<file path="config.mk">
export PLATFORM = asap7
export DESIGN_NAME = rshift_iter_ctrl_flat
export DESIGN_NICKNAME = d
export VERILOG_FILES = /design/src/rtl/rshift_iter_if.sv /design/src/rtl/rshift_iter_ctrl.sv /design/src/flat_wrapper.sv
export SDC_FILE = /design/constraint.sdc
export NUM_CORES = 1
export LEC_CHECK = 0
export BUFFER_PORTS_ARGS = -buffer_cell BUFx4_ASAP7_75t_R
export CORE_MARGIN = 1
export CORE_UTILIZATION = 25
export CORNER = TC
export CTS_CLUSTER_DIAMETER = 15
export CTS_CLUSTER_SIZE = 14
export DETAILED_ROUTE_END_ITERATION = 8
export PLACE_DENSITY = 0.48
export SYNTH_ARGS = -nofsm -noshare
export SYNTH_HDL_FRONTEND = slang
export SYNTH_SLANG_ARGS = --single-unit
</file>
<file path="constraint.sdc">
# times in ps, capacitances in fF
create_clock -name clk -period 370 [get_ports clk]
set_clock_uncertainty 15 [all_clocks]
set_input_delay 37 -clock clk [delete_from_list [all_inputs] [get_ports clk]]
set_output_delay 37 -clock clk [all_outputs]
set_load 3 [all_outputs]
</file>
<file path="src/rtl/rshift_iter_if.sv">
// rshift_iter_if: request/result handshake bundle for the iterative right-shift sequencer
interface rshift_iter_if #(parameter int N = 32, parameter int S = 5);
  logic         in_valid;
  logic         in_ready;
  logic [N-1:0] in_data;
  logic [S-1:0] in_amt;
  logic         in_sgn;
  logic         out_valid;
  logic         out_ready;
  logic [N-1:0] out_data;
  logic         out_sticky;
  logic         busy;
  modport master (output in_valid, in_data, in_amt, in_sgn, out_ready,
                  input  in_ready, out_valid, out_data, out_sticky, busy);
  modport slave  (input  in_valid, in_data, in_amt, in_sgn, out_ready,
                  output in_ready, out_valid, out_data, out_sticky, busy);
endinterface

</file>
<file path="src/rtl/rshift_iter_ctrl.sv">
// rshift_iter_ctrl: multi-cycle sticky right shift reusing one narrow stage; RSHIFT_ITER_EARLY_EXIT_EN stops once data is saturated
module rshift_iter_ctrl #(
  parameter int N = 32,
  parameter int S = 5,
  parameter int STEP_BITS = 2
) (
  input logic clk,
  input logic reset,
  rshift_iter_if.slave bus
);
  localparam int MAX_STEP = 2**STEP_BITS - 1;
  localparam logic [1:0] IDLE = 2'd0, SHIFT = 2'd1, DONE = 2'd2;
  logic [1:0] state;
  logic [N-1:0] data, data_n, mask, out_data;
  logic [S-1:0] rem, rem_n, step;
  logic [2*N-1:0] ext;
  logic sgn, sticky, sticky_n, out_sticky, early, fin;
  // one stage: shift by at most MAX_STEP, collecting the bits that fall off bit 0
  always_comb begin
    step = (rem < S'(MAX_STEP)) ? rem : S'(MAX_STEP);
    ext = {{N{sgn}}, data} >> step;
    data_n = ext[N-1:0];
    mask = (N'(1) << step) - N'(1);
    rem_n = rem - step;
`ifdef RSHIFT_ITER_EARLY_EXIT_EN
    early = (data_n == {N{sgn}}) && (rem_n != '0);
`else
    early = 1'b0;
`endif
    sticky_n = sticky | (|(data & mask)) | (early & sgn);
    fin = (rem_n == '0) || early;
  end
  // sequencer; results are copied to the output registers only on completion
  always_ff @(posedge clk) begin
    if (reset) begin
      state <= IDLE;
      data <= '0;
      rem <= '0;
      sgn <= 1'b0;
      sticky <= 1'b0;
      out_data <= '0;
      out_sticky <= 1'b0;
    end else begin
      case (state)
        IDLE: if (bus.in_valid) begin
          data <= bus.in_data;
          rem <= bus.in_amt;
          sgn <= bus.in_sgn;
          sticky <= 1'b0;
          state <= (bus.in_amt == '0) ? DONE : SHIFT;
          if (bus.in_amt == '0) begin
            out_data <= bus.in_data;
            out_sticky <= 1'b0;
          end
        end
        SHIFT: begin
          data <= data_n;
          rem <= early ? '0 : rem_n;
          sticky <= sticky_n;
          if (fin) begin
            state <= DONE;
            out_data <= data_n;
            out_sticky <= sticky_n;
          end
        end
        DONE: if (bus.out_ready) state <= IDLE;
        default: state <= IDLE;
      endcase
    end
  end
  assign bus.in_ready = (state == IDLE);
  assign bus.out_valid = (state == DONE);
  assign bus.busy = (state == SHIFT) || (state == DONE);
  assign bus.out_data = out_data;
  assign bus.out_sticky = out_sticky;
endmodule
</file>
<file path="src/flat_wrapper.sv">
// flat-port wrapper written by rule: the top's interface ports become plain ports
module rshift_iter_ctrl_flat 
#(
  parameter int N = 32,
  parameter int S = 5,
  parameter int STEP_BITS = 2
)
  (clk, reset, bus_in_valid, bus_in_data, bus_in_amt, bus_in_sgn, bus_out_ready, bus_in_ready, bus_out_valid, bus_out_data, bus_out_sticky, bus_busy);
  rshift_iter_if #(.N(N), .S(S)) bus_i ();
  input logic clk;
  input logic reset;
  input wire logic [$bits(bus_i.in_valid)-1:0] bus_in_valid;
  input wire logic [$bits(bus_i.in_data)-1:0] bus_in_data;
  input wire logic [$bits(bus_i.in_amt)-1:0] bus_in_amt;
  input wire logic [$bits(bus_i.in_sgn)-1:0] bus_in_sgn;
  input wire logic [$bits(bus_i.out_ready)-1:0] bus_out_ready;
  output wire logic [$bits(bus_i.in_ready)-1:0] bus_in_ready;
  output wire logic [$bits(bus_i.out_valid)-1:0] bus_out_valid;
  output wire logic [$bits(bus_i.out_data)-1:0] bus_out_data;
  output wire logic [$bits(bus_i.out_sticky)-1:0] bus_out_sticky;
  output wire logic [$bits(bus_i.busy)-1:0] bus_busy;
  assign bus_i.in_valid = bus_in_valid;
  assign bus_i.in_data = bus_in_data;
  assign bus_i.in_amt = bus_in_amt;
  assign bus_i.in_sgn = bus_in_sgn;
  assign bus_i.out_ready = bus_out_ready;
  assign bus_in_ready = bus_i.in_ready;
  assign bus_out_valid = bus_i.out_valid;
  assign bus_out_data = bus_i.out_data;
  assign bus_out_sticky = bus_i.out_sticky;
  assign bus_busy = bus_i.busy;
  rshift_iter_ctrl #(.N(N), .S(S), .STEP_BITS(STEP_BITS)) u_core (.clk(clk), .reset(reset), .bus(bus_i));
endmodule
</file>
<file path="asap7_excerpts/config.mk">
# Excerpt of asap7/config.mk
# The design's config.mk overrides what is set with ?=.
export DONT_USE_CELLS          = *x1p*_ASAP7* *xp*_ASAP7*
export DONT_USE_CELLS          += SDF* ICG*
export MIN_ROUTING_LAYER       ?= M2
export MIN_CLK_ROUTING_LAYER   ?= M4
export MAX_ROUTING_LAYER       ?= M7
</file>
<file path="asap7_excerpts/tech.lef">
# Excerpt of asap7/lef/asap7_tech_1x_201209.lef
LAYER M1
  TYPE ROUTING ;
  DIRECTION VERTICAL ;
  PITCH 0.036 ;
  WIDTH 0.018 ;
END M1
LAYER M2
  TYPE ROUTING ;
  DIRECTION HORIZONTAL ;
  WIDTH 0.018 ;
  PITCH 0.045 0.036 ;
END M2
LAYER M3
  TYPE ROUTING ;
  DIRECTION VERTICAL ;
  PITCH 0.036 ;
  WIDTH 0.018 ;
END M3
LAYER M4
  TYPE ROUTING ;
  DIRECTION HORIZONTAL ;
  PITCH 0.048 ;
  WIDTH 0.024 ;
END M4
LAYER M5
  TYPE ROUTING ;
  DIRECTION VERTICAL ;
  PITCH 0.048 ;
  WIDTH 0.024 ;
END M5
LAYER M6
  TYPE ROUTING ;
  DIRECTION HORIZONTAL ;
  PITCH 0.064 ;
  WIDTH 0.032 ;
END M6
LAYER M7
  TYPE ROUTING ;
  DIRECTION VERTICAL ;
  PITCH 0.064 ;
  WIDTH 0.032 ;
  TYPE ROUTING ;
  DIRECTION VERTICAL ;
END M7
# Excerpt of asap7/lef/asap7sc7p5t_28_R_1x_220121a.lef
SITE asap7sc7p5t
  CLASS CORE ;
  SIZE 0.054 BY 0.270 ;
END asap7sc7p5t
</file>
<file path="asap7_excerpts/setRC.tcl">
# Excerpt of asap7/setRC.tcl
# Resistance in kohm and capacitance in fF, per um of wire. Final timing uses extracted values instead.
set_layer_rc -layer M2 -resistance 4.62311E-02 -capacitance 1.84542E-01
set_layer_rc -layer M3 -resistance 3.63251E-02 -capacitance 1.53955E-01
set_layer_rc -layer M4 -resistance 2.03083E-02 -capacitance 1.89434E-01
set_layer_rc -layer M5 -resistance 1.93005E-02 -capacitance 1.71593E-01
set_layer_rc -layer M6 -resistance 1.18619E-02 -capacitance 1.76146E-01
set_layer_rc -layer M7 -resistance 1.25311E-02 -capacitance 1.47030E-01
set_wire_rc -signal -resistance 3.23151E-02 -capacitance 1.73323E-01
set_wire_rc -clock -resistance 5.13971E-02 -capacitance 1.44549E-01
</file>
<file path="asap7_excerpts/cells.lib">
/* An excerpt, not the whole library; the values are those that the flow read. It holds, for a
   selection of cell families, the type with the most instances after synthesis of run 1. It also
   covers part of the worst setup path after synthesis of run 1. Delay tables are given for some
   arcs of that path. Where several tables fit an arc's edges, the slowest sets its delay; tables
   that set no delay on this path are left out. The other tables are samples, cut to their first
   index points. Units and nominal conditions, the same in each file, are given once. Other cells,
   attributes and tables are omitted. */
/* asap7/lib/NLDM/asap7sc7p5t_AO_RVT_TT_nldm_211120.lib.gz */
library (asap7sc7p5t_AO_RVT_TT_nldm_211120) {
  delay_model : table_lookup;
  capacitive_load_unit (1,ff);
  leakage_power_unit : "1pW";
  time_unit : "1ps";
  voltage_unit : "1V";
  input_threshold_pct_fall : 50;
  input_threshold_pct_rise : 50;
  nom_temperature : 25;
  nom_voltage : 0.7;
  output_threshold_pct_fall : 50;
  output_threshold_pct_rise : 50;
  slew_lower_threshold_pct_fall : 10;
  slew_lower_threshold_pct_rise : 10;
  slew_upper_threshold_pct_fall : 90;
  slew_upper_threshold_pct_rise : 90;
  operating_conditions (PVT_0P7V_25C) {
    process : 1;
    temperature : 25;
    voltage : 0.7;
  }
  lu_table_template (delay_template_7x7_x1) {
    variable_1 : input_net_transition;
    variable_2 : total_output_net_capacitance;
  }
  cell (AO21x1_ASAP7_75t_R) {
    area : 0.08748;
    leakage_power () {
      value : 121.333;
    }
    pin (Y) {
      direction : output;
      function : "(A1 * A2) + (B)";
    }
    pin (A1) {
      direction : input;
      capacitance : 0.556025;
      rise_capacitance : 0.556025;
      fall_capacitance : 0.547479;
    }
    pin (A2) {
      direction : input;
      capacitance : 0.57002;
      rise_capacitance : 0.57002;
      fall_capacitance : 0.56961;
    }
    pin (B) {
      direction : input;
      capacitance : 0.570737;
      rise_capacitance : 0.56451;
      fall_capacitance : 0.570737;
    }
  }
  cell (AO32x1_ASAP7_75t_R) {
    area : 0.11664;
    pin (Y) {
      direction : output;
      function : "(A1 * A2 * A3) + (B1 * B2)";
      timing () {
        related_pin : "A1";
        timing_sense : positive_unate;
        timing_type : combinational;
        when : "(A2 * A3 * B1 * !B2)";
        cell_rise (delay_template_7x7_x1) {
          index_1 ("5, 10, 20, 40, 80, 160, 320");
          index_2 ("0.72, 1.44, 2.88, 5.76, 11.52, 23.04, 46.08");
          values ( \
            "22.3486, 26.0552, 32.5494, 44.401, 67.2998, 112.763, 203.525", \
            "23.6547, 27.4155, 33.9073, 45.7506, 68.661, 114.12, 204.886", \
            "26.7533, 30.5041, 36.9955, 48.848, 71.7622, 117.239, 208.007", \
            "31.8499, 35.6731, 42.2227, 54.1182, 77.0557, 122.55, 213.318", \
            "38.6993, 42.5441, 49.2061, 61.2712, 84.4358, 129.956, 220.72", \
            "47.8672, 51.9042, 58.615, 70.6262, 93.7792, 139.613, 230.495", \
            "59.1693, 63.6419, 70.7399, 82.8467, 105.914, 151.6, 242.749" \
          );
        }
      }
    }
    pin (A1) {
      direction : input;
      capacitance : 0.502399;
      rise_capacitance : 0.498511;
      fall_capacitance : 0.502399;
    }
    pin (A2) {
      direction : input;
      capacitance : 0.416872;
      rise_capacitance : 0.416872;
      fall_capacitance : 0.413182;
    }
    pin (A3) {
      direction : input;
      capacitance : 0.465327;
      rise_capacitance : 0.465327;
      fall_capacitance : 0.461051;
    }
    pin (B1) {
      direction : input;
      capacitance : 0.443051;
      rise_capacitance : 0.443051;
      fall_capacitance : 0.443037;
    }
    pin (B2) {
      direction : input;
      capacitance : 0.401133;
      rise_capacitance : 0.401133;
      fall_capacitance : 0.395474;
    }
  }
}
/* asap7/lib/NLDM/asap7sc7p5t_INVBUF_RVT_TT_nldm_220122.lib.gz */
library (asap7sc7p5t_INVBUF_RVT_TT_nldm_211120) {
  lu_table_template (delay_template_7x7_x1) {
    variable_1 : input_net_transition;
    variable_2 : total_output_net_capacitance;
  }
  cell (BUFx2_ASAP7_75t_R) {
    area : 0.0729;
    pin (Y) {
      direction : output;
      function : "A";
      timing () {
        related_pin : "A";
        timing_sense : positive_unate;
        timing_type : combinational;
        cell_fall (delay_template_7x7_x1) {
          index_1 ("5, 10, 20, 40, 80, 160, 320");
          index_2 ("1.44, 2.88, 5.76, 11.52, 23.04, 46.08, 92.16");
          values ( \
            "18.469, 21.5177, 26.7805, 36.4587, 55.2937, 92.8053, 167.651", \
            "20.1543, 23.2247, 28.4881, 38.1668, 57.0363, 94.5265, 169.396", \
            "23.8343, 26.8191, 32.0155, 41.7962, 60.6564, 98.2173, 173.081", \
            "30.2713, 33.4216, 38.7057, 48.4234, 67.1997, 104.667, 179.54", \
            "39.1506, 42.5447, 48.1008, 57.9234, 76.8625, 114.324, 189.127", \
            "51.4428, 55.2048, 61.1634, 71.2342, 90.1515, 127.804, 202.553", \
            "67.8243, 72.1925, 78.8022, 89.4095, 108.375, 145.638, 220.33" \
          );
        }
      }
    }
    pin (A) {
      direction : input;
      capacitance : 0.534279;
      rise_capacitance : 0.534279;
      fall_capacitance : 0.53423;
    }
  }
  cell (INVx1_ASAP7_75t_R) {
    area : 0.04374;
    leakage_power () {
      value : 51.1588;
    }
    pin (Y) {
      direction : output;
      function : "!A";
    }
    pin (A) {
      direction : input;
      capacitance : 0.619928;
      rise_capacitance : 0.619928;
      fall_capacitance : 0.619647;
    }
  }
}
/* asap7/lib/NLDM/asap7sc7p5t_SEQ_RVT_TT_nldm_220123.lib */
library (asap7sc7p5t_SEQ_RVT_TT_nldm_220123) {
  power_lut_template (passive_power_template_7x1) {
    variable_1 : input_transition_time;
  }
  cell (DFFHQNx1_ASAP7_75t_R) {
    area : 0.2916;
    leakage_power () {
      value : 229.737;
    }
    pin (QN) {
      direction : output;
      function : "IQN";
    }
    pin (CLK) {
      direction : input;
      capacitance : 0.474736;
      rise_capacitance : 0.474467;
      fall_capacitance : 0.474736;
      internal_power () {
        when : "(!D * !QN)";
        fall_power (passive_power_template_7x1) {
          index_1 ("5, 10");
          values ( \
            "0.573837, 0.570405" \
          );
        }
      }
    }
    pin (D) {
      direction : input;
      capacitance : 0.558822;
      rise_capacitance : 0.558822;
      fall_capacitance : 0.555706;
    }
    ff (IQN,IQNN) {
      clocked_on : "CLK";
      next_state : "!D";
    }
  }
}
/* asap7/lib/NLDM/asap7sc7p5t_SIMPLE_RVT_TT_nldm_211120.lib.gz */
library (asap7sc7p5t_SIMPLE_RVT_TT_nldm_211120) {
  cell (AND2x2_ASAP7_75t_R) {
    area : 0.08748;
    leakage_power () {
      value : 149.786;
    }
    pin (Y) {
      direction : output;
      function : "(A * B)";
    }
    pin (A) {
      direction : input;
      capacitance : 0.483326;
      rise_capacitance : 0.483326;
      fall_capacitance : 0.470103;
    }
    pin (B) {
      direction : input;
      capacitance : 0.526322;
      rise_capacitance : 0.526025;
      fall_capacitance : 0.526322;
    }
  }
}
</file>
Cells and area after synthesis of run 1, for the excerpt's cell types
Instances and area: DFFHQNx1 (number 74, area 21.578 µm²); INVx1 (number 72, area 3.149 µm²); AO21x1 (number 67, area 5.861 µm²); AO32x1 (number 60, area 6.998 µm²); AND2x2 (number 34, area 2.974 µm²); BUFx2 (number 24, area 1.750 µm²); other types (22) (number 115, area 14.113 µm²); total (number 446, area 56.425 µm²).

Slew, load and delay along the worst setup path after synthesis of run 1
Ideal clock, no wire load.

Path type: flip-flop to flip-flop. Clock arrival at the launching flip-flop: 0.0 ps.

Arc by arc: DFFHQNx1 (timing arc CLK->QN, edges rise->rise, input slew 0.0 ps, fanout 8, output load 3.98 fF, cell delay 63.1 ps); INVx1 (timing arc A->Y, edges rise->fall, input slew 46.2 ps, fanout 2, output load 1.12 fF, cell delay 16.6 ps); BUFx2 (timing arc A->Y, edges fall->fall, input slew 18.3 ps, fanout 10, output load 5.90 fF, cell delay 31.6 ps); NAND2x1 (timing arc B->Y, edges fall->rise, input slew 24.2 ps, fanout 3, output load 2.94 fF, cell delay 24.4 ps); NOR2x2 (timing arc A->Y, edges rise->fall, input slew 34.4 ps, fanout 10, output load 10.13 fF, cell delay 33.5 ps); BUFx3 (timing arc A->Y, edges fall->fall, input slew 42.9 ps, fanout 10, output load 10.54 fF, cell delay 40.6 ps); AOI22x1 (timing arc A1->Y, edges fall->rise, input slew 28.5 ps, fanout 2, output load 0.92 fF, cell delay 19.8 ps); AO32x1 (timing arc A1->Y, edges rise->rise, input slew 22.8 ps, fanout 1, output load 0.56 fF, cell delay 26.6 ps).

Data arrival time: 256.3 ps. Data required time: 334.5 ps. Slack: 78.2 ps.

==> metrics.txt, run 1 <==
status=completed; Total GRT Usage=5.928%; WP data required=318 ps; RSZ-0062 raised after global routing=false; M4 wire len=119 um; Max Slew Vio Count=0; asr flop ratio synth=0%; RePlAce Congestion=0.5508; Port Buffers=77; Avg WL per Cell=2.243 um; Setup TNS Final=0 ps; Cell Chain, Critical Path=INVx1 -> BUFx3 -> AND2x2 -> OR2x2 -> BUFx4; Die Height=17.02 um; Worst Max-Slew Pin Slew=112.2 ps; global-route wire length before repair=2.155 mm; Vias=4,479; CP endpoint kind=output pin; M3 routed WL=613 um; Antenna Violating Nets Remaining=0; largest area contributor in the netlist=DFFHQNx1; Post-synth top cells=DFFHQNx1 (74), INVx1 (72), AO21x1 (67); die width=17.02 um; final WL=1.411 mm; leading post-synthesis cells by cell area=DFFHQNx1 (38%), AO32x1 (12%), AO21x1 (10%); Most used DFF post-synth=DFFHQNx1; io pins=78; sequential share of the synthesized area=38.24%; Clock Path Buffers=2; Synth-to-Final Area Change=20.26%; CTS tree=done; clock root buffer=BUFx4; most common cell in the netlist=DFFHQNx1; fraction of layout instances using a drive strength above 1=32.56%; Fmax=2833 MHz; Startpoint Class=flip-flop; max_cap viols=0; CTS H-tree lvls=3; die area=289.8 um2; Tcrit/Tclk final=95.39%; #FFs+latches synth=74; Hold WC Path Type=in -> reg; total clock sinks=74; Total Power=885.9 uW; Filler Cell Count=1,054; std cell rows=55; number of global-route vias before repair=4,160; Leak=0.06043 uW; Cell Area, Synth=56.43 um2; minimum clock period=352.9 ps; Worst-path clk slew=30 ps; power per cell area=13,060 nW/um2; Max stage delay cell, worst path=DFFHQNx1; Fin. Hold Viols=0; Synth Area per Inst=0.1265 um2; worst-path fanout max=19; core area=222.1 um2; Yosys top cell area share=38.24%; worst path arrival time=301 ps; M2 wire length=625 um; post_cts resized=0; number of CTS-inserted buffers=9; Worst Setup Path Type=reg -> out; Mapped Nets=488; max incr delay on CP=74 ps; area of the multi-input gates=27.79 um2; Post-CTS Setup Bufs=0; TritonRoute pass-1 iters=4; Diodes inserted=0; Final setup viols=0; worst vdd ir=2646 uV; Synth cell types=28; nets=556; maximum number of pins on one net before global-route repair=35; Post-Synthesis Cells=446; yosys warns=1; DRT iter0 DRCs=98; global route overflow=0; DP HPWL=1.017 mm; sequential standard cell area=21.58 um2; latest clock arrival within the worst-skew pair=66 ps; Remaining DRCs=0; max_slew headroom=64.92%; routed vias/inst=7.121; starting density of the core=25.40%
## cell usage in the layout, fill, tap and decap left out, drive strengths merged
cell     count
OR5          2
OA211        9
AND3         6
NAND3        1
AO22         1
AND2        35
AO21        67
BUF        107
AOI221       1
AND4         3
CKINVDC      1
NOR2         8
OR2          4
AOI21        4
AOI211       1
OAI22        4
DFFHQN      74
OR3          6
NAND2       11
OAI21        3
INV         75
OA21         8
AOI22       28
AO32        60
## final timing paths
kind | start | to | slack (ps) | cells past startpoint
setup / recovery | u_core.state[0] | bus_busy | 17 | 5
hold / removal | bus_in_data[7] | u_core.bus.out_data[7] | 3 | 3
setup reg to reg | u_core.state[0] | u_core.data[30] | 28 | 6
hold reg to reg | u_core.bus.out_data[31] | u_core.bus.out_data[31] | 38 | 1
## layer usage
metal  vias up  GRT usage [%]  part of all wire (%)
M1        1742              -                     -
M2        2413          14.56                    44
M3         274          10.78                    43
M4          50          1.822                   8.4
M5           0          1.986                   3.7
M6           0              0                     0
M7           -              0                     0
## metrics by stage
stage	worst slack, ps	utilization (%)	cells	hold slack [ps]	area [um2]
final	17.07	30.55	629	3.333	67.86
after global routing	3.176	30.55	629	0.5609	67.86
after CTS	14.61	30.55	629	2.135	67.86
after detailed placement	34.11	29.18	607	39.87	64.81
after global placement	37.40	29.18	607	39.75	64.81
after floorplan	78.24	-	446	34.82	56.42
## layout make-up
class	instances	share of cell area, %
well taps	110	4.727
clock inverters	4	0.9024
multi-input cells	262	40.95
repair buffers	95	14.03
flip-flops and latches	74	31.80
inverters	72	4.641
clock buffers	12	2.944
## power breakdown
part	internal, uW	switching (uW)
combinational	164	192
clock	115	95.0
sequential	294	25.6
## state kept, by name, indices dropped and copies added (netlist names)
signal                 count
u_core.data               32
u_core.bus.out_sticky      1
u_core.rem                 5
u_core.sticky              1
u_core.bus.out_data       32
u_core.sgn                 1
u_core.state               2
## logic make-up (layout without fill, tap and decap cells)
logic type             after synthesis  in the layout  synth area share, %
AO/OA/AOI/OAI                      186            186                36.72
AND/OR/NAND/NOR                     76             76                12.53
buffers and inverters              110            183                12.51
flip-flops                          74             74                38.24
## critical path: cells and delay by family, from the launching register on
kind                   cells  cell delay (ps)
buffers and inverters      3               97
and+or+nand+nor            2               63
DFF                        1               74
## repair_timing
item | 4_1_cts | 5_1_grt
hold endpoints to repair | 8 | 0
endpoints found under the setup margin | 0 | 0
hold buffers | 6 | 0
(Power assumes the default switching activity.)
==> run 2: changes to the inputs <==
- ABC_AREA: not set -> 1
- PLACE_DENSITY: 0.48 -> 0.47
==> run 2 against run 1 <==
First-iteration DRC count fell by 44%. Synthesized cell count is 30% higher. Sequential cell count unchanged. Sequential share of layout area fell by 6.6 points. Utilization is 1.0 points lower. Global-route usage is 0.16 points higher. Total power rose by 100%. Combinational power rose to 3.2 times the previous value. Area after synthesis rose by 30%. Cell count increased by 25%. Critical endpoint unchanged.
==> metrics.txt, run 2 <==
status=completed; hold path depth=4 (+1); nets=700 (+26%); Final setup viols=0 (unchanged); worst vdd ir=5895 uV (+120%); placed insts=753 (+24%); worst path arrival time=300 ps (about the same); Port Buffers=77 (unchanged); Yosys top cell area share=29.43% (-8.8 points); Remaining DRCs=0 (unchanged); Max Slew Vio Count=0 (unchanged); Antenna Violating Nets Remaining=0 (unchanged); CP endpoint kind=output pin; final std cells w/o fill=789 (+25%); TritonRoute pass-1 iters=2 (-2); Worst Max-Slew Pin Slew=167.6 ps (+55.37 ps); global-route wire length before repair=2.802 mm (+30%); Hold Startpoint=bus_in_data[9]; minimum clock period=351.7 ps (-1.251 ps); Die Height=19.13 um (+12%); Fin. Hold Viols=0 (unchanged); M3 routed WL=878 um (+43%); CTS tree=done; global route overflow=0 (unchanged); worst r2r dst=u_core.data[1]; core area=290.3 um2 (+31%); Worst-path clk slew=24 ps (-6 ps); most frequent cells in the layout=AOI21x1 (108), OAI21x1 (96), BUFx4 (87); RePlAce Congestion=0.5339 (-3.1%); worst r2r src=u_core.rem[3]; number of global-route vias before repair=5,184 (+25%); RSZ-0062 raised after global routing=false; Synth cell types=29 (+3.6%); die area=365.8 um2 (+26%); Most used DFF post-synth=DFFHQNx1; Final WS setup=18.32 ps (+1.251 ps); starting density of the core=25.26% (-0.14 points); latest clock arrival within the worst-skew pair=64 ps (-2 ps); largest registers=u_core.bus.out_data x32, u_core.data x32, u_core.rem x5; die width=19.13 um (+12%); largest area contributor in the netlist=DFFHQNx1; leading post-synthesis cells by cell area=DFFHQNx1 (29%), AOI21x1 (17%), OAI21x1 (15%); Post-synth top cells=AOI21x1 (108), OAI21x1 (96), DFFHQNx1 (74); sequential share of the synthesized area=29.43% (-8.8 points); M2 wire length=760 um (+22%); Synth Area per Inst=0.1262 um2 (-0.25%); CTS H-tree lvls=3 (unchanged); Hold WC Path Type=in -> reg; Worst Setup Path Type=reg -> out; Clock Path Buffers=2 (unchanged); #FFs+latches synth=74 (unchanged); DRT iter0 DRCs=55 (-44%); Total GRT Usage=6.089% (+0.16 points); Startpoint Class=flip-flop; M4 wire len=103 um (-13%); Leak=0.07022 uW (+16%); max_cap viols=0 (unchanged); Worst Hold Endpoint=u_core.data[9]; total clock sinks=74 (unchanged); fraction of layout instances using a drive strength above 1=27.90% (-4.7 points); most common cell after layout, fill and taps aside=AOI21x1; io pins=78 (unchanged); DP HPWL=1.272 mm (+25%); Mapped Nets=623 (+28%); Setup TNS Final=0 ps (unchanged); max_slew headroom=47.62% (-17 points); Post-Synthesis Cells=581 (+30%); Vias=5,364 (+20%); maximum number of pins on one net before global-route repair=40 (+14%); WP data required=318 ps (about the same); yosys warns=1 (unchanged); clock root buffer=BUFx4; Cell Area, Synth=73.32 um2 (+30%); std cell rows=63 (+15%); most common cell in the netlist=AOI21x1; final WL=1.790 mm (+27%); Reg2Reg Depth=7 (+1); routed vias/inst=6.798 (-4.5%); worst-path fanout max=12 (-7); Synth-to-Final Area Change=16.78%; number of CTS-inserted buffers=9 (unchanged); r2r setup slk=38 ps (+10 ps); minimum hold slack=2.719 ps (-0.6138 ps); Diodes inserted=0 (unchanged); asr flop ratio synth=0% (unchanged); power per cell area=20,730 nW/um2 (+59%); DP Worst Slack=37.41 ps (+3.305 ps); Tcrit/Tclk final=95.05% (-0.34 points); Avg WL per Cell=2.269 um (+1.1%); Fmax=2843 MHz (+0.36%)
==> run 2: cell count changes in the layout (fill, tap and decap cells not counted), moves of 8 or more <==
cell / before / now
AND2x2: 34 / 2
AO32x1: 60 / 0
AOI21x1: 4 / 108
AOI22x1: 28 / 0
BUFx2: 6 / 23
INVx1: 72 / 44
NAND2x1: 11 / 39
NOR3x1: 0 / 30
OA211x2: 9 / 1
OA21x2: 8 / 32
OAI21x1: 3 / 96
==> run 2: cell families after synthesis <==
family | Yosys count | synth area share (%)
AOI/OAI and AO/OA | 309 | 45.95
buffers and inverters | 101 | 9.087
DFF | 74 | 29.43
and+or+nand+nor | 97 | 15.53
==> run 2: layout make-up <==
class	count	area [um2]
Tap cell	126	3.674
Timing Repair Buffer	116	11.31
Sequential cell	74	21.61
Clock buffer	16	1.604
Fill cell	1393	204.6
Inverter	51	2.347
Multi-Input combinational cell	406	45.08
==> run 2: where the power goes <==
part	internal, uW	total (uW)	switching (uW)
clock	73.0	156	82.6
sequential	407	484	77.2
combinational	406	1130	728
==> run 2: worst max-delay path by stage <==
stage / from / to / slack (ps) / cells after the start
after global routing: u_core.state[1] / bus_busy / 0.5 / 4
after global placement: u_core.state[1] / u_core.data[9] / 43 / 6
final: u_core.state[1] / bus_busy / 18 / 4
after detailed placement: u_core.state[1] / u_core.data[28] / 37 / 6
after floorplan: u_core.rem[3] / u_core.bus.out_data[2] / 98 / 8
after CTS: u_core.state[0] / bus_busy / 2 / 5
==> run 2: timing repair <==
item	CTS	global route
setup buffers	0	2
resized for setup	1	1
hold endpoints to repair	13	15
setup endpoints to repair	1	1
pin swaps	0	1
hold buffers	9	9
gates cloned	0	0
==> run 2: critical path: stages (launching register included) <==
cell and delay, ps:
DFFHQNx2 88, NAND2x2 44, INVx2 37, OR2x2 35
BUFx4 29
==> run 2: per-stage QoR <==
stage	cell area, um2	total power [uW]	util [%]
3_3_place_gp	82.51	1631	28.43
6_report	85.63	1775	29.50
3_5_place_dp	82.51	1633	28.43
2_1_floorplan	73.32	1456	-
5_1_grt	85.63	1853	29.50
4_1_cts	84.78	1785	29.21
==> run 2: per-layer routing <==
layer	share of wire, %	up-vias	GRT usage, %
M1	-	2150	-
M2	42	2977	13.73
M3	49	194	12.41
M4	5.8	43	2.139
M5	2.6	0	1.226
M6	0	0	0
M7	0	-	0
==> run 3: changes to the inputs <==
- GPL_TIMING_DRIVEN: not set -> 0
==> run 3 against run 2 <==
Total power is 4.2% higher. Non-clock buffer count is 37 higher. Design area is 3.5% higher. Sequential share of layout area is 0.88 points lower. Global-route usage is 0.34 points higher. Hold slack better by 0.49 ps. Critical path depth is 2 higher. Wire length is 6.5% higher. Critical path type unchanged. Largest cell class unchanged. Largest power group unchanged.
==> metrics.txt, run 3 (synthesized netlist as in run 2, its figures left out) <==
status=completed; minimum clock period=347.0 ps (-4.675 ps); Clock Path Buffers=2 (unchanged); Startpoint Class=flip-flop; largest registers=u_core.bus.out_data x32, u_core.data x32, u_core.rem x5; max_cap viols=0 (unchanged); total clock sinks=74 (unchanged); cell-internal power=934.1 uW (+5.4%); sequential standard cell area=21.58 um2 (-0.14%); Final setup viols=0 (unchanged); WP data required=318 ps (about the same); RSZ-0062 raised after global routing=false; power per cell area=20,860 nW/um2 (+0.65%); core area=290.3 um2 (unchanged); Remaining DRCs=0 (unchanged); global-route wire length before repair=2.906 mm (+3.7%); DP HPWL=1.476 mm (+16%); M2 wire length=799 um (+5.1%); DP Worst Slack=36.72 ps (-0.6903 ps); Fmax=2882 MHz (+1.3%); CP endpoint kind=output pin; nets=737 (+5.3%); Die Height=19.13 um (unchanged); maximum number of pins on one net before global-route repair=12 (-70%); worst-path fanout max=10 (-2); most frequent cells in the layout=AOI21x1 (108), OAI21x1 (96), BUFx4 (87); Total GRT Usage=6.431% (+0.34 points); worst path arrival time=295 ps (-5 ps); Avg WL per Cell=2.308 um (+1.7%); most common cell after layout, fill and taps aside=AOI21x1; final WL=1.906 mm (+6.5%); std cell rows=63 (unchanged); starting density of the core=25.26% (unchanged); area of the multi-input gates=45.08 um2 (unchanged); M4 wire len=104 um (+0.97%); Diodes inserted=0 (unchanged); Worst-path clk slew=25 ps (about the same); fraction of layout instances using a drive strength above 1=31.29% (+3.4 points); Vias=5,546 (+3.4%); Port Buffers=77 (unchanged); routed vias/inst=6.714 (-1.2%); latest clock arrival within the worst-skew pair=64 ps (about the same); number of CTS-inserted buffers=9 (unchanged); part of the power in registers=25.7% (-1.6 points); Hold WC Path Type=in -> reg; CTS tree=done; switch share=49.47% (-0.58 points); M3 routed WL=949 um (+8.1%); Worst Max-Slew Pin Slew=120.6 ps (-46.99 ps); number of global-route vias before repair=5,440 (+4.9%); Fin. Hold Viols=0 (unchanged); Leak=0.07382 uW (+5.1%); Finished Cell Area=88.62 um2 (+3.5%); Synth-to-Final Area Change=20.86%; max_slew headroom=62.30% (+15 points); Setup TNS Final=0 ps (unchanged); die area=365.8 um2 (unchanged); clock group share of total power=9.2% (+0.4 points); TritonRoute pass-1 iters=2 (unchanged); Worst Setup Path Type=reg -> out; Final WS setup=22.99 ps (+4.675 ps); combinational share of power=65.1% (+1.2 points); RePlAce Congestion=0.5447 (+2.0%); Max Slew Vio Count=0 (unchanged); CTS H-tree lvls=3 (unchanged); io pins=78 (unchanged); Filler Cell Count=1,422 (+2.1%); Antenna Violating Nets Remaining=0 (unchanged); clock root buffer=BUFx4; Area after DPL=84.86 um2 (+2.8%); die width=19.13 um (unchanged); DRT iter0 DRCs=46 (-16%); sw power=914.4 uW (+3.0%); Tcrit/Tclk final=93.79% (-1.3 points); worst vdd ir=5626 uV (-4.6%); global route overflow=0 (unchanged)
run 3: cell types whose count changed in the layout (fill, tap and decap cells not counted):
cell and change:
BUFx2 +28, INVx2 -1, BUFx6f -1, DFFHQNx2 -2, BUFx10 +1, INVx1 +1, BUFx3 +4, DFFHQNx1 +2
BUFx4f +5
run 3: power by group through the flow:
| stage | Clock, uW | Sequential [uW] | Combinational (uW) |
|---|---|---|---|
| final | 170 | 476 | 1200 |
| after global routing | 182 | 482 | 1260 |
| after CTS | 175 | 477 | 1210 |
| after detailed placement | 0 | 489 | 1200 |
| after global placement | 0 | 489 | 1200 |
| after floorplan | 0 | 481 | 974 |
run 3: metrics by stage:
step | total power (uW) | utilization (%) | hold WS (ps) | std cells
after detailed placement | 1690 | 29.23 | 51.67 | 784
after global placement | 1686 | 29.23 | 51.72 | 784
after global routing | 1925 | 30.53 | 0.07302 | 826
after floorplan | 1456 | - | 28.75 | 581
after CTS | 1861 | 30.30 | 0.1057 | 817
final | 1849 | 30.53 | 3.210 | 826
run 3: layout make-up:
type / instances / area share, %
Clock buffer: 16 / 2.057
Sequential cell: 74 / 24.35
Timing Repair Buffer: 103 / 11.04
Buffer: 50 / 4.903
Inverter: 51 / 2.632
Multi-Input combinational cell: 406 / 50.87
Tap cell: 126 / 4.146
run 3: worst paths after layout:
| path | from | to | slack [ps] | cells after the start |
|---|---|---|---|---|
| min | bus_in_data[15] | u_core.bus.out_data[15] | 3 | 4 |
| max | u_core.state[0] | bus_busy | 23 | 6 |
| max reg2reg | u_core.state[0] | u_core.bus.out_data[9] | 65 | 8 |
| min reg2reg | u_core.data[0] | u_core.data[0] | 52 | 2 |
run 3: repair_timing:
action / in CTS / in global routing
endpoints found under the hold margin: 24 / 14
hold buffers: 16 / 8
pin swaps: 1 / 0
setup buffers: 1 / 1
endpoints found under the setup margin: 1 / 1
gates resized for setup: 1 / 0
run 3: critical path: stages (launching register included):
cell      delay [ps]
DFFHQNx1          67
INVx2             27
NAND2x2           21
INVx2             17
BUFx3             35
OR2x2             30
BUFx4             28
run 3: metal layers:
layer	track usage, %	vias up	part of all wire (%)
M7	0	-	0
M6	0	0	0
M5	1.586	0	2.7
M4	1.849	49	5.5
M3	13.36	198	50
M2	14.33	3076	42
M1	-	2223	-
